==> src/rtl/boot_loader_pkg.sv <==
// Shared definitions for the boot loader: the core data width and the
// loader state encoding used by the top-level FSM.
package boot_loader_pkg;

  localparam int XLEN = 32;

  typedef enum logic [2:0] {
    S_LEN  = 3'd0,
    S_LOAD = 3'd1,
    S_CSUM = 3'd2,
    S_DONE = 3'd3,
    S_ERR  = 3'd4
  } state_t;

endpackage

==> src/rtl/boot_loader_byte_packer.sv <==
// Byte packer: assembles four little-endian bytes into one 32-bit word.
// word_valid is raised combinationally in the cycle the fourth byte is
// accepted, together with the fully assembled word.
module boot_loader_byte_packer
  import boot_loader_pkg::*;
(
  input  logic            clk,
  input  logic            rst,
  input  logic            accept,
  input  logic [7:0]      byte_data,
  output logic            word_valid,
  output logic [XLEN-1:0] word
);

  logic [1:0]      cnt;
  logic [XLEN-9:0] shreg;

  // Shift each accepted byte in from the top so that the first byte ends
  // up in the least significant position once the word is complete.
  always_ff @(posedge clk or negedge rst) begin
    if (!rst) begin
      cnt   <= 2'd0;
      shreg <= '0;
    end else if (accept) begin
      cnt   <= cnt + 2'd1;
      shreg <= {byte_data, shreg[XLEN-9:8]};
    end
  end

  assign word_valid = accept && (cnt == 2'd3);
  assign word       = {byte_data, shreg};

endmodule

==> src/rtl/boot_loader.sv <==
// Boot loader: fills instruction memory from a little-endian byte stream
// (word count, program words, optional checksum) and holds the core in
// reset until the program is loaded. Load is one-shot per reset.
// Optional feature macro: BOOT_LOADER_CHECKSUM_EN adds a trailing 32-bit
// checksum that must match the running sum of the program words.
module boot_loader
  import boot_loader_pkg::*;
#(
  parameter int MAX_WORDS = 1024,
  parameter int AW        = 10
) (
  input  logic            clk,
  input  logic            rst,
  input  logic            s_valid,
  input  logic [7:0]      s_data,
  output logic            s_ready,
  output logic            imem_we,
  output logic [XLEN-1:0] imem_addr,
  output logic [XLEN-1:0] imem_wdata,
  output logic            core_rst,
  output logic            done,
  output logic            error
);

  state_t          state;
  state_t          state_nxt;
  logic [AW:0]     n_q;
  logic [AW:0]     index;
  logic            accept;
  logic            word_valid;
  logic [XLEN-1:0] word;
`ifdef BOOT_LOADER_CHECKSUM_EN
  logic [XLEN-1:0] sum;
`endif

  assign accept = s_valid && s_ready;

  boot_loader_byte_packer u_packer (
    .clk        (clk),
    .rst        (rst),
    .accept     (accept),
    .byte_data  (s_data),
    .word_valid (word_valid),
    .word       (word)
  );

  // State register; s_ready is registered from the next state so it comes
  // up one cycle after reset release and drops as soon as a terminal
  // state is entered.
  always_ff @(posedge clk or negedge rst) begin
    if (!rst) begin
      state   <= S_LEN;
      s_ready <= 1'b0;
    end else begin
      state   <= state_nxt;
      s_ready <= (state_nxt == S_LEN) || (state_nxt == S_LOAD) ||
                 (state_nxt == S_CSUM);
    end
  end

  // Next-state decision. The end of LOAD is taken while the last write
  // pulse is on the bus, so done follows the final write by one cycle.
  always_comb begin
    state_nxt = state;
    case (state)
      S_LEN: begin
        if (word_valid) begin
          if (word == '0)
            state_nxt = S_DONE;
          else if (word > XLEN'(MAX_WORDS))
            state_nxt = S_ERR;
          else
            state_nxt = S_LOAD;
        end
      end
      S_LOAD: begin
        if (imem_we && (index == n_q)) begin
`ifdef BOOT_LOADER_CHECKSUM_EN
          state_nxt = S_CSUM;
`else
          state_nxt = S_DONE;
`endif
        end
      end
`ifdef BOOT_LOADER_CHECKSUM_EN
      S_CSUM: begin
        if (word_valid)
          state_nxt = (word == sum) ? S_DONE : S_ERR;
      end
`endif
      default: state_nxt = state;
    endcase
  end

  // Datapath: latch the word count, issue one registered write per
  // assembled program word and advance the word index behind it.
  always_ff @(posedge clk or negedge rst) begin
    if (!rst) begin
      n_q        <= '0;
      index      <= '0;
      imem_we    <= 1'b0;
      imem_addr  <= '0;
      imem_wdata <= '0;
`ifdef BOOT_LOADER_CHECKSUM_EN
      sum        <= '0;
`endif
    end else begin
      imem_we <= 1'b0;
      if (state == S_LEN && word_valid) begin
        n_q   <= word[AW:0];
        index <= '0;
      end
      if (state == S_LOAD && word_valid) begin
        imem_we    <= 1'b1;
        imem_wdata <= word;
        imem_addr  <= XLEN'({index, 2'b00});
        index      <= index + 1'b1;
`ifdef BOOT_LOADER_CHECKSUM_EN
        sum        <= sum + word;
`endif
      end
    end
  end

  assign done     = (state == S_DONE);
  assign error    = (state == S_ERR);
  assign core_rst = (state == S_DONE);

endmodule

==> config.mk <==
export PLATFORM = asap7
export DESIGN_NAME = boot_loader
export DESIGN_NICKNAME = d
export VERILOG_FILES = /design/src/rtl/boot_loader_pkg.sv /design/src/rtl/boot_loader_byte_packer.sv /design/src/rtl/boot_loader.sv
export SDC_FILE = /design/constraint.sdc
export NUM_CORES = 1
export LEC_CHECK = 0
export ABC_AREA = 1
export BUFFER_PORTS_ARGS = -buffer_cell BUFx3_ASAP7_75t_R
export CORE_MARGIN = 1.2
export CORE_UTILIZATION = 60
export CORNER = BC
export CTS_CLUSTER_SIZE = 24
export DETAILED_ROUTE_END_ITERATION = 6
export PLACE_DENSITY = 0.84
export SLEW_MARGIN = 10
export SYNTH_ARGS = -nofsm -noshare
export SYNTH_HDL_FRONTEND = slang
export SYNTH_SLANG_ARGS = --single-unit
==> constraint.sdc <==
# times in ps, capacitances in fF
create_clock -name clk -period 370 [get_ports clk]
set_input_delay 92.5 -clock clk [delete_from_list [all_inputs] [get_ports clk]]
set_output_delay 92.5 -clock clk [all_outputs]
set_load 2 [all_outputs]
# ---- After elaboration in Yosys (flattened, before gate mapping)
# Cells that the tools add are included.
dict set report word_totals {
  reg_bits 96
  inputBits 11
}
dict set report op_classes {
  n_addsub 2
  order_cmp 1
  eq_ne 7
  n_mux 8
  n_reduce_logical 11
}
# cell count
set op_table {}
lappend op_table {{> comparator 32 x 11 -> 1 bit (second input constant)} 1}
lappend op_table {{logical NOT 32 bit} 1}
lappend op_table {{2-to-1 mux 11 bit} 2}
lappend op_table {{2-to-1 mux 3 bit} 4}
lappend op_table {{adder 11 x 1 -> 11 bit (second input constant)} 1}
lappend op_table {{equality test 11 bit} 1}
lappend op_table {{equality test 3 x 1 -> 1 bit (second input constant)} 2}
lappend op_table {{equality test 3 x 2 -> 1 bit (second input constant)} 2}
lappend op_table {{logical NOT 3 bit} 2}
lappend op_table {{case mux 3 bit (2 select lines)} 1}
lappend op_table {{logical AND 1 bit} 5}
lappend op_table {{equality test 3 bit (second input constant)} 1}
lappend op_table {{adder 2 x 1 -> 2 bit (second input constant)} 1}
lappend op_table {{equality test 2 bit (second input constant)} 1}
lappend op_table {{logical OR 1 bit} 2}
lappend op_table {{nonzero test 2 bit} 1}
lappend op_table {{2-to-1 mux 1 bit} 1}

# ---- Logic depth before layout (Yosys ltp)
# Gate-level depths: netlist of run 1.
dict set report depth {
  word_depth 8
  depth_mapped 9
  mapped_depth_nobuf 9
}

# ---- By module
# From an unflattened synthesis of run 1, not the netlist that was laid out.
dict set report hier_totals {
  cells_unflattened 495
  hier_area_um2 71.063
}
# mod n_inst cells_per_inst area_per_inst_um2 seq_area_each_um2
set modules_own_cells {}
lappend modules_own_cells {boot_loader 1 375 53.188 26.536}
lappend modules_own_cells {boot_loader_byte_packer 1 120 17.875 9.856}

# ---- Worst setup path before layout of run 1
# No wires, ideal clock.
dict set report synth_timing {
  kind {input to register}
  start {input s_valid}
  end {register index[10]}
  setup_time_ps 14.9
  t_arrival_ps 202.1
  setup_slack_ps 153.0
  stages 7
  path_cell_list {NAND2x2 > NOR2x2 > AND2x2 > INVx2 > NOR3x1 > AND2x2 > NOR2x1}
}
dict set report synth_between {
  elab_chain_cells 4
  elab_cells_between_ends 6
  cone_classes {1 x mux; 5 x reduce/logical}
}
# item line
set synth_lines {}
lappend synth_lines {{start: declaration} boot_loader.sv:14} ;# input logic s_valid,
lappend synth_lines {{logical AND 1 bit (*)} boot_loader.sv:36} ;# assign accept = s_valid && s_ready;
lappend synth_lines {{logical AND 1 bit (*)} boot_loader_byte_packer.sv:30} ;# assign word_valid = accept && (cnt == 2'd3);
lappend synth_lines {{logical AND 1 bit, on equally long branches} {boot_loader.sv:113, boot_loader.sv:109}}
lappend synth_lines {{2-to-1 mux 11 bit or nonzero test 2 bit (tied branches)} -}
lappend synth_lines {{end signal: assignment} boot_loader.sv:117} ;# index <= index + 1'b1;
lappend synth_lines {{end: declaration} boot_loader.sv:28} ;# logic [AW:0] index;
# Every way passes the cells marked *; elsewhere a longest branch is shown, timed or not.
# A chain may end at the register's enable or synchronous reset.

# ---- Worst setup path in the final report of run 1
dict set report layout_timing {
  start {register state[0]}
  end {output core_rst}
}
dict set report layout_between {
  elab_chain_cells 1
}
# item line
set layout_lines {}
lappend layout_lines {{start: declaration} boot_loader.sv:25} ;# state_t state;
lappend layout_lines {{start signal: assignment} boot_loader.sv:55} ;# state <= state_nxt;
lappend layout_lines {{equality test 3 x 2 -> 1 bit} boot_loader.sv:127} ;# assign core_rst = (state == S_DONE);
lappend layout_lines {{end: declaration} boot_loader.sv:20} ;# output logic core_rst,
# No other way between the ends.

==> flow_metrics.py, run 1 <==
metrics = {
    "place": {
        "hpwlAfterDp_um": 911,
        "placed_area_sq_um": 79.9,
        "place.gp.congestion": 0.588,
        "dp_slack_ps": 81.5,
        "io_buffer_count": 58,
    },
    "sta": {
        "tightest_slew_ps": 137,
        "final_max_slew_viol_count": 0,
        "fin_hold_ws_ps": 40.6,
        "fin_crit_ps": 270,
        "tns_ps": 0,
        "hold_viol": 0,
        "fmax_mhz": 3700,
        "worst_slack_ps": 100,
        "finalCritPeriodShare_pct": 73.0,
        "setup_violations": 0,
        "slew_headroom_pct": 57.3,
        "rsz0062_at_grt": "false",
        "fin_worst_skew_ps": 3.64,
    },
    "global_route": {
        "grt_max_degree": 97,
        "track_usage_pct": 8.65,
        "grt_overflow": 0,
        "grt_pass1_vias": 4254,
        "grt_pass1_wl_mm": 2.01,
    },
    "routing": {
        "wl_m4_um": 114,
        "drt_first_iter_violations": 158,
        "dr_wl_m3_um": 630,
        "finalWirelength_mm": 1.20,
        "m2_length_um": 408,
        "wl_per_cell_um": 1.63,
        "dr_total_vias": 4433,
        "antenna_left": 0,
        "drtPass1Iterations": 4,
        "drc_errors": 0,
        "vias_per_cell": 6.01,
    },
    "floorplanning": {
        "start_util_pct": 62.3,
        "core_area_sq_um": 113,
        "die-width_um": 13.2,
        "placementRows": 39,
        "die-area_sq_um": 175,
        "die_h_um": 13.2,
        "ios": 80,
    },
    "yosys": {
        "synth_area_sq_um": 70.5,
        "synth-seq-cells": 96,
        "yosys_warnings": 1,
        "async_reset_ff_share_pct": 100,
        "synth_top_area_cell": "DFFASRHQNx1",
        "synth_common_cells": "NOR2x1, DFFASRHQNx1, INVx1",
        "postSynthAreaPerCell_sq_um": 0.139,
        "synth_most_common_cell": "NOR2x1",
        "synth.distinct_cells": 30,
        "synth-main-ff-cell": "DFFASRHQNx1",
        "synthTopCellsByArea": "DFFASRHQNx1, NOR2x1, AO21x1, NAND2x1, INVx1",
        "ys_seq_area_share_pct": 51.7,
        "netlist_instances": 506,
        "yosys.area.top_type_share_pct": 51.7,
    },
    "worst_setup_path": {
        "r2r-end": "index[8]$_DFFE_PN0P_",
        "cp.depth": 3,
        "cp-end-kind": "primary output",
        "timing.critical_path.from_type": "flip-flop",
        "path_cells": "INVx1, AND3x1, BUFx3",
        "cp.arrival_ps": 177,
        "reg2reg_slack_ps": 115,
        "cp_top_family": "flip-flops",
        "critPathRequiredTime_ps": 278,
        "critPathMaxFanout": 6,
        "worst_path_max_delay_cell": "DFFASRHQNx1",
        "r2r_start": "u_packer.cnt[0]$_DFFE_PN0P_",
        "path_buf_inv": 2,
        "critPathKind": "flip-flop to primary output",
        "critPathMaxStageDelay_ps": 68,
        "r2r_cells": 7,
    },
    "clock_network": {
        "ctsResizeCount": 0,
        "hold_buffers": 0,
        "cts_root_buf": "BUFx4",
        "clk_pin_slew_worst_paths_ps": 22,
        "clock_latency_ps": 49,
        "cts_setup_buffers": 0,
        "cts_made_buffers": 9,
        "htree_levels": 3,
        "cts_buffer_depth": 2,
        "cts_tree": "done",
        "cts.sinks": 96,
    },
    "pwr": {
        "ir_worst_vdd_mv": 3.76,
        "p_int_uw": 409,
        "p_sw_uw": 154,
        "powerDensity_nw_per_um2": 6860,
        "netSwitchingFraction_pct": 27.4,
        "p_leak_uw": 0.0463,
        "seq_power_share_pct": 50.2,
        "comb_power_share_pct": 5.2,
        "p_clk_share_pct": 44.6,
    },
    "final_layout": {
        "drive_gt1_share_pct": 17.6,
        "diodes": 0,
        "syn2layout_area_growth_pct": 16.6,
        "nNetsFinal": 665,
        "stdcell_area_sq_um": 82.2,
    },
    "hold_path": {
        "hold_depth": 1,
        "hold_end": "imem_addr[2]$_DFFE_PN0P_",
        "hp-start": "imem_addr[2]$_DFFE_PN0P_",
        "hold_path.class": "flip-flop to flip-flop",
    },
    "outcome": {
        "status": "completed",
    },
    "flow_run": {
        "maxCapViolations": 0,
    },
}
-- layer usage --
metal / vias to the layer above / global-route usage [%] / share of wire [%]
M7: - / 0 / 0
M5: 0 / 3.26 / 3.9
M1: 1692 / - / -
M2: 2399 / 19.0 / 34
M4: 59 / 2.16 / 9.5
M3: 283 / 17.9 / 53
M6: 0 / 0 / 0
-- cell type report --
type,count,area [sq um]
Clock buffer,13,1.69
Clock inverter,3,0.248
Fill cell,625,31.0
Inverter,87,3.88
Multi-Input combinational cell,281,26.9
Sequential cell,96,36.4
Tap cell,78,2.27
Tie cell,117,5.12
Timing Repair Buffer,62,5.72
-- worst max path at each step --
stage | end | startpoint | slack (ps)
after CTS | done | state[0]$_DFF_PN0_ | 98
after floorplan | index[10]$_DFFE_PN0P_ | s_valid | 153
after detailed placement | index[8]$_DFFE_PN0P_ | s_valid | 82
after global routing | core_rst | state[0]$_DFF_PN0_ | 93
final | core_rst | state[0]$_DFF_PN0_ | 100
after global placement | index[8]$_DFFE_PN0P_ | s_valid | 85
-- power groups by stage --
stage / registers, uW / clock network [uW] / logic [uW]
after floorplan: 292 / 0 / 19.1
after global placement: 293 / 0 / 26.9
after detailed placement: 293 / 0 / 27.1
after CTS: 284 / 253 / 27.1
after global routing: 283 / 265 / 31.6
final: 283 / 251 / 29.3
-- registers in the layout (all words and copies together), names as in the netlist --
register	flops
index	11
imem_we	1
s_ready	1
u_packer.cnt	2
state	3
imem_wdata	32
u_packer.shreg	24
imem_addr	11
n_q	11
-- worst register-to-register path: stages (launching register included) --
cell and delay, ps:
DFFASRHQNx1 52, INVx1 11, NAND2x1 17, NOR2x2 17, NAND3x2 30, INVx1 68
AO21x1 37, AOI21x1 11
-- cells by family after synthesis --
family | Yosys count | share of synthesized area (%)
buffers and inverters | 127 | 10.1
other | 2 | 0.124
and+or+nand+nor | 175 | 23.0
DFF | 96 | 51.7
xor gates and xnor gates | 8 | 1.82
AOI/OAI and AO/OA | 98 | 13.3
-- metrics by stage --
step / total power, uW / util [%] / instances
floorplan: 311 / - / 621
finish: 564 / 72.6 / 737
detailed placement: 320 / 70.6 / 720
CTS: 564 / 72.3 / 736
global placement: 320 / 70.6 / 720
global route: 579 / 72.6 / 737
-- placed cells by master, fill, tap and decap left out, types with 4 or more instances in the layout --
master and instances:
NOR2x1 97, NAND2x1 46, AND2x2 10, NAND3x1 4, OAI21x1 5, BUFx3 60
BUFx4 9, DFFASRHQNx1 96, AO21x1 74, OA21x2 11, AND3x1 7, INVx1 84
TIELOx1 21, XOR2x2 4, XNOR2x2 4, AOI21x1 4, TIEHIx1 96
No activity file was read; power rests on OpenSTA's default activity.
==> run 2: changes to the inputs <==
- ABC_AREA: 1 -> 0
- CORE_UTILIZATION: 60 -> 57
- PLACE_DENSITY: 0.84 -> 0.81
- clock period: 370 -> 265 ps (I/O delays scaled with it)
==> flow_metrics.py, run 2 <==
metrics = {
    "final_layout": {
        "largest-register": "imem_wdata",
        "num-fill-cells": 630,
        "diodes": 0,
        "mostFrequentLayoutCells": "DFFASRHQNx1, TIEHIx1, BUFx3",
        "stdcell_area_sq_um": 79.9,
        "syn2layout_area_growth_pct": 18.2,
        "nNetsFinal": 606,
        "drive_gt1_share_pct": 26.3,
        "multiInputGateArea_sq_um": 24.9,
        "regArea_sq_um": 36.4,
        "largest_register_ffs": 32,
        "layout.cells.non_filler": 678,
        "top_regs": "imem_wdata x32, u_packer.shreg x24",
    },
    "worst_setup_path": {
        "timing.critical_path.from_type": "flip-flop",
        "reg2reg_slack_ps": 20,
        "critPathRequiredTime_ps": 301,
        "worst_path_max_delay_cell": "DFFASRHQNx1",
        "path_cells": "AND2x2, AND5x2, NAND2x2, INVx2, BUFx6f, NAND2x1, OA21x2",
        "cp.arrival_ps": 281,
        "critPathMaxFanout": 36,
        "cp-startpoint": "state[2]$_DFF_PN0_",
        "critPathMaxStageDelay_ps": 63,
        "cp-end-kind": "flip-flop",
        "r2r_start": "state[2]$_DFF_PN0_",
        "critPathKind": "flip-flop to flip-flop",
    },
    "pwr": {
        "p_leak_uw": 0.0450,
        "powerDensity_nw_per_um2": 10200,
        "p_int_uw": 600,
        "seq_power_share_pct": 46.8,
        "p_clk_share_pct": 47.1,
        "comb_power_share_pct": 6.1,
        "netSwitchingFraction_pct": 26.5,
        "p_sw_uw": 216,
        "ir_worst_vdd_mv": 4.11,
    },
    "yosys": {
        "synth.distinct_cells": 37,
        "yosys.area.top_type_share_pct": 53.8,
        "yosys_warnings": 1,
        "postSynthAreaPerCell_sq_um": 0.153,
        "synth_common_cells": "DFFASRHQNx1, INVx1, AND3x1",
        "netlist_instances": 443,
        "ys_seq_area_share_pct": 53.8,
        "synthTopCellsByArea": "DFFASRHQNx1, AND3x1, OA21x2, AOI21x1, NAND2x1",
        "synth_most_common_cell": "DFFASRHQNx1",
        "async_reset_ff_share_pct": 100,
        "synth_top_area_cell": "DFFASRHQNx1",
        "synth-main-ff-cell": "DFFASRHQNx1",
        "synth_area_sq_um": 67.6,
        "synth-seq-cells": 96,
    },
    "routing": {
        "drt_first_iter_violations": 130,
        "wl_per_cell_um": 1.81,
        "finalWirelength_mm": 1.23,
        "antenna_left": 0,
        "drc_errors": 0,
        "dr_total_vias": 4342,
        "vias_per_cell": 6.40,
        "drtPass1Iterations": 4,
    },
    "clock_network": {
        "cts_root_buf": "BUFx4",
        "ctsResizeCount": 0,
        "cts_buffer_depth": 2,
        "hold_buffers": 0,
        "cts.sinks": 96,
        "cts_made_buffers": 9,
        "cts_setup_buffers": 0,
        "clk_pin_slew_worst_paths_ps": 20,
        "htree_levels": 3,
        "cts_tree": "done",
        "clock_latency_ps": 50,
    },
    "sta": {
        "setup_violations": 0,
        "fin_hold_ws_ps": 23.3,
        "tightest_slew_ps": 130,
        "final_max_slew_viol_count": 0,
        "fin_crit_ps": 245,
        "hold_viol": 0,
        "tns_ps": 0,
        "fmax_mhz": 4080,
        "rsz0062_at_grt": "false",
        "slew_headroom_pct": 59.4,
        "finalCritPeriodShare_pct": 92.5,
        "fin_worst_skew_ps": 4.92,
    },
    "place": {
        "place.gp.congestion": 0.556,
        "hpwlAfterDp_um": 909,
        "io_buffer_count": 58,
        "dp.cells": 662,
        "placed_area_sq_um": 77.8,
    },
    "floorplanning": {
        "ios": 80,
        "placementRows": 39,
        "core_area_sq_um": 114,
        "start_util_pct": 59.5,
        "die-area_sq_um": 177,
        "die_h_um": 13.3,
        "die-width_um": 13.3,
    },
    "flow_run": {
        "maxCapViolations": 0,
    },
    "global_route": {
        "grt_pass1_vias": 3916,
        "grt_max_degree": 40,
        "grt_overflow": 0,
        "track_usage_pct": 8.53,
        "grt_pass1_wl_mm": 1.97,
    },
    "outcome": {
        "status": "completed",
    },
    "hold_path": {
        "hold_path.class": "input pin to async pin",
    },
}
-- run 2: cell types whose count changed in the layout (fill, tap and decap cells not counted), sizes merged, moves of 14 or more --
cell,before,now
AND3,8,45
AO21,74,22
AOI21,4,31
BUF,75,89
INV,90,57
NOR2,98,11
OA21,11,36
-- run 2: kinds of logic after synthesis --
| family | Yosys count | synth area share, % |
|---|---|---|
| AND/OR/NAND/NOR | 128 | 17.7 |
| buffers and inverters | 104 | 9.31 |
| AO/OA/AOI/OAI | 98 | 15.5 |
| flip-flops | 96 | 53.8 |
| XOR/XNOR | 15 | 3.56 |
| other | 2 | 0.129 |
-- run 2: path summary, 6_finish.rpt --
| kind | cells past startpoint | endpoint |
|---|---|---|
| worst min register to register | 1 | imem_addr[8]$_DFFE_PN0P_ |
| worst max register to register | 7 | imem_wdata[0]$_DFFE_PN0P_ |
| min in group clk | 2 | u_packer.shreg[18]$_DFFE_PN0P_ |
| max in group asynchronous | 2 | imem_wdata[11]$_DFFE_PN0P_ |
| worst min-delay path | 1 | imem_addr[2]$_DFFE_PN0P_ |
| worst max-delay path | 7 | imem_wdata[0]$_DFFE_PN0P_ |
-- run 2: final cells by class --
class                      count  share of cell area (%)
clock buffer                  16                    2.72
inverter                      57                    3.14
multi-input combinational    241                    31.1
sequential                    96                    45.5
tap                           78                    2.85
tie                          117                    6.40
timing repair buffer          73                    8.28
-- run 2: critical path: cells and delay by family, from the launching register on --
family | cells | cell delay [ps]
buffers and inverters | 2 | 51
flip-flops | 1 | 63
AND/OR/NAND/NOR | 4 | 83
AO/OA/AOI/OAI | 1 | 17
-- run 2: power groups by stage --
stage | registers [uW] | logic (uW) | clock network, uW
finish | 382 | 50.0 | 385
global route | 382 | 53.6 | 399
CTS | 382 | 49.0 | 385
detailed placement | 394 | 49.0 | 0
global placement | 394 | 48.6 | 0
floorplan | 394 | 36.0 | 0
-- run 2: per-layer routing --
layer  wire (um)  vias to the layer above  GRT usage (%)
M7             0                        -              0
M6             0                        0              0
M5            40                        0           2.76
M4           127                       49           2.44
M3           597                      302           16.4
M2           462                     2385           20.5
M1             -                     1606              -
-- run 2: through the flow --
step                setup WS (ps)  utilization (%)  power [uW]
floorplan                    44.0                -         430
global placement             34.9             68.4         443
detailed placement           32.6             68.4         443
CTS                          24.6             70.3         816
global route                 15.7             70.3         834
finish                       19.9             70.3         816
==> run 3: changes to the inputs <==
- ABC_CLOCK_PERIOD_IN_PS: not set -> 265
- CORE_MARGIN: 1.2 -> 1.5
==> flow_metrics.py, run 3 (synthesis gave the netlist of run 2 again) <==
metrics = {
    "outcome": {
        "status": "completed",
    },
    "routing": {
        "finalWirelength_mm": 1.24,
        "drc_errors": 0,
        "m2_length_um": 454,
        "drt_first_iter_violations": 149,
        "vias_per_cell": 6.46,
        "drtPass1Iterations": 4,
        "wl_per_cell_um": 1.83,
        "dr_wl_m3_um": 623,
        "antenna_left": 0,
        "wl_m4_um": 128,
        "dr_total_vias": 4366,
    },
    "place": {
        "hpwlAfterDp_um": 930,
        "placed_area_sq_um": 77.6,
        "dp_slack_ps": 30.0,
        "io_buffer_count": 58,
        "place.gp.congestion": 0.550,
    },
    "global_route": {
        "grt_max_degree": 67,
        "grt_pass1_vias": 3931,
        "grt_overflow": 0,
        "track_usage_pct": 7.90,
        "grt_pass1_wl_mm": 1.99,
    },
    "sta": {
        "hold_viol": 0,
        "slew_headroom_pct": 59.2,
        "fin_worst_skew_ps": 3.14,
        "final_max_slew_viol_count": 0,
        "tightest_slew_ps": 130,
        "fin_crit_ps": 259,
        "worst_slack_ps": 5.75,
        "tns_ps": 0,
        "fin_hold_ws_ps": 25.7,
        "finalCritPeriodShare_pct": 97.8,
        "setup_violations": 0,
        "fmax_mhz": 3860,
        "rsz0062_at_grt": "false",
    },
    "final_layout": {
        "regArea_sq_um": 36.4,
        "syn2layout_area_growth_pct": 17.5,
        "multiInputGateArea_sq_um": 24.9,
        "largest-register": "imem_wdata",
        "largest_register_ffs": 32,
        "num-fill-cells": 631,
        "nNetsFinal": 605,
        "diodes": 0,
        "stdcell_area_sq_um": 79.5,
        "mostFrequentLayoutCells": "DFFASRHQNx1, TIEHIx1, BUFx3",
        "top_regs": "imem_wdata x32, u_packer.shreg x24",
        "drive_gt1_share_pct": 26.1,
    },
    "worst_setup_path": {
        "timing.critical_path.from_type": "flip-flop",
        "critPathMaxFanout": 66,
        "r2r-end": "imem_wdata[0]$_DFFE_PN0P_",
        "cp.arrival_ps": 294,
        "cp-end-kind": "flip-flop",
        "r2r_cells": 7,
        "reg2reg_slack_ps": 6,
        "critPathKind": "flip-flop to flip-flop",
        "r2r_start": "state[2]$_DFF_PN0_",
        "critPathRequiredTime_ps": 300,
    },
    "floorplanning": {
        "placementRows": 39,
        "start_util_pct": 59.2,
        "die-width_um": 13.9,
        "die_h_um": 13.9,
        "die-area_sq_um": 193,
        "core_area_sq_um": 114,
        "ios": 80,
    },
    "flow_run": {
        "maxCapViolations": 0,
    },
    "pwr": {
        "p_leak_uw": 0.0444,
        "powerDensity_nw_per_um2": 9840,
        "power_uw": 783,
        "ir_worst_vdd_mv": 5.30,
    },
    "clock_network": {
        "htree_levels": 3,
        "clock_latency_ps": 48,
        "cts_root_buf": "BUFx4",
        "cts_buffer_depth": 2,
        "clk_pin_slew_worst_paths_ps": 20,
        "cts_tree": "done",
        "hold_buffers": 0,
        "cts_setup_buffers": 0,
        "ctsResizeCount": 0,
        "cts.sinks": 96,
        "cts_made_buffers": 9,
    },
    "hold_path": {
        "hold_path.class": "input pin to async pin",
    },
}
-- run 3: per-stage QoR --
step | instances | util, %
floorplan | 558 | -
global placement | 661 | 67.9
detailed placement | 661 | 67.9
CTS | 676 | 69.6
global route | 676 | 69.6
finish | 676 | 69.6
-- run 3: critical path: stages (launching register included) --
cell	delay [ps]
DFFASRHQNx1	63
AND2x2	24
AND5x2	24
NAND2x2	21
INVx2	9
BUFx6f	27
NAND2x1	22
OA21x2	18
-- run 3: worst max path at each step --
stage	startpoint	end	slack (ps)	cells after the start
after floorplan	state[0]$_DFF_PN0_	done	44	5
after global placement	state[2]$_DFF_PN0_	imem_wdata[7]$_DFFE_PN0P_	32	7
after detailed placement	state[2]$_DFF_PN0_	imem_wdata[4]$_DFFE_PN0P_	30	7
after CTS	state[2]$_DFF_PN0_	imem_wdata[0]$_DFFE_PN0P_	25	7
after global routing	state[2]$_DFF_PN0_	imem_wdata[2]$_DFFE_PN0P_	5	7
final	state[2]$_DFF_PN0_	imem_wdata[0]$_DFFE_PN0P_	6	7
-- run 3: layout make-up --
cell class	count	area share (%)
clock buffer	14	2.33
multi-input combinational	241	31.3
inverter	57	3.15
clock inverter	1	0.110
tie	117	6.44
timing repair buffer	72	8.07
sequential	96	45.8
tap	78	2.86
-- run 3: where the power goes --
part / leakage [uW] / internal (uW) / total (uW) / switching [uW]
clock network: 0.00159 / 177 / 351 / 174
registers: 0.0110 / 378 / 382 / 3.52
logic: 0.0319 / 13.1 / 49.8 / 36.7
total: 0.0444 / 568 / 783 / 215
-- run 3: routing by layer --
| layer | GRT usage, % | vias up | share of wire, % |
|---|---|---|---|
| M7 | 0 | - | 0 |
| M6 | 0 | 0 | 0 |
| M5 | 2.15 | 0 | 2.7 |
| M4 | 2.70 | 54 | 10 |
| M3 | 15.8 | 280 | 50 |
| M2 | 18.1 | 2429 | 37 |
| M1 | - | 1603 | - |
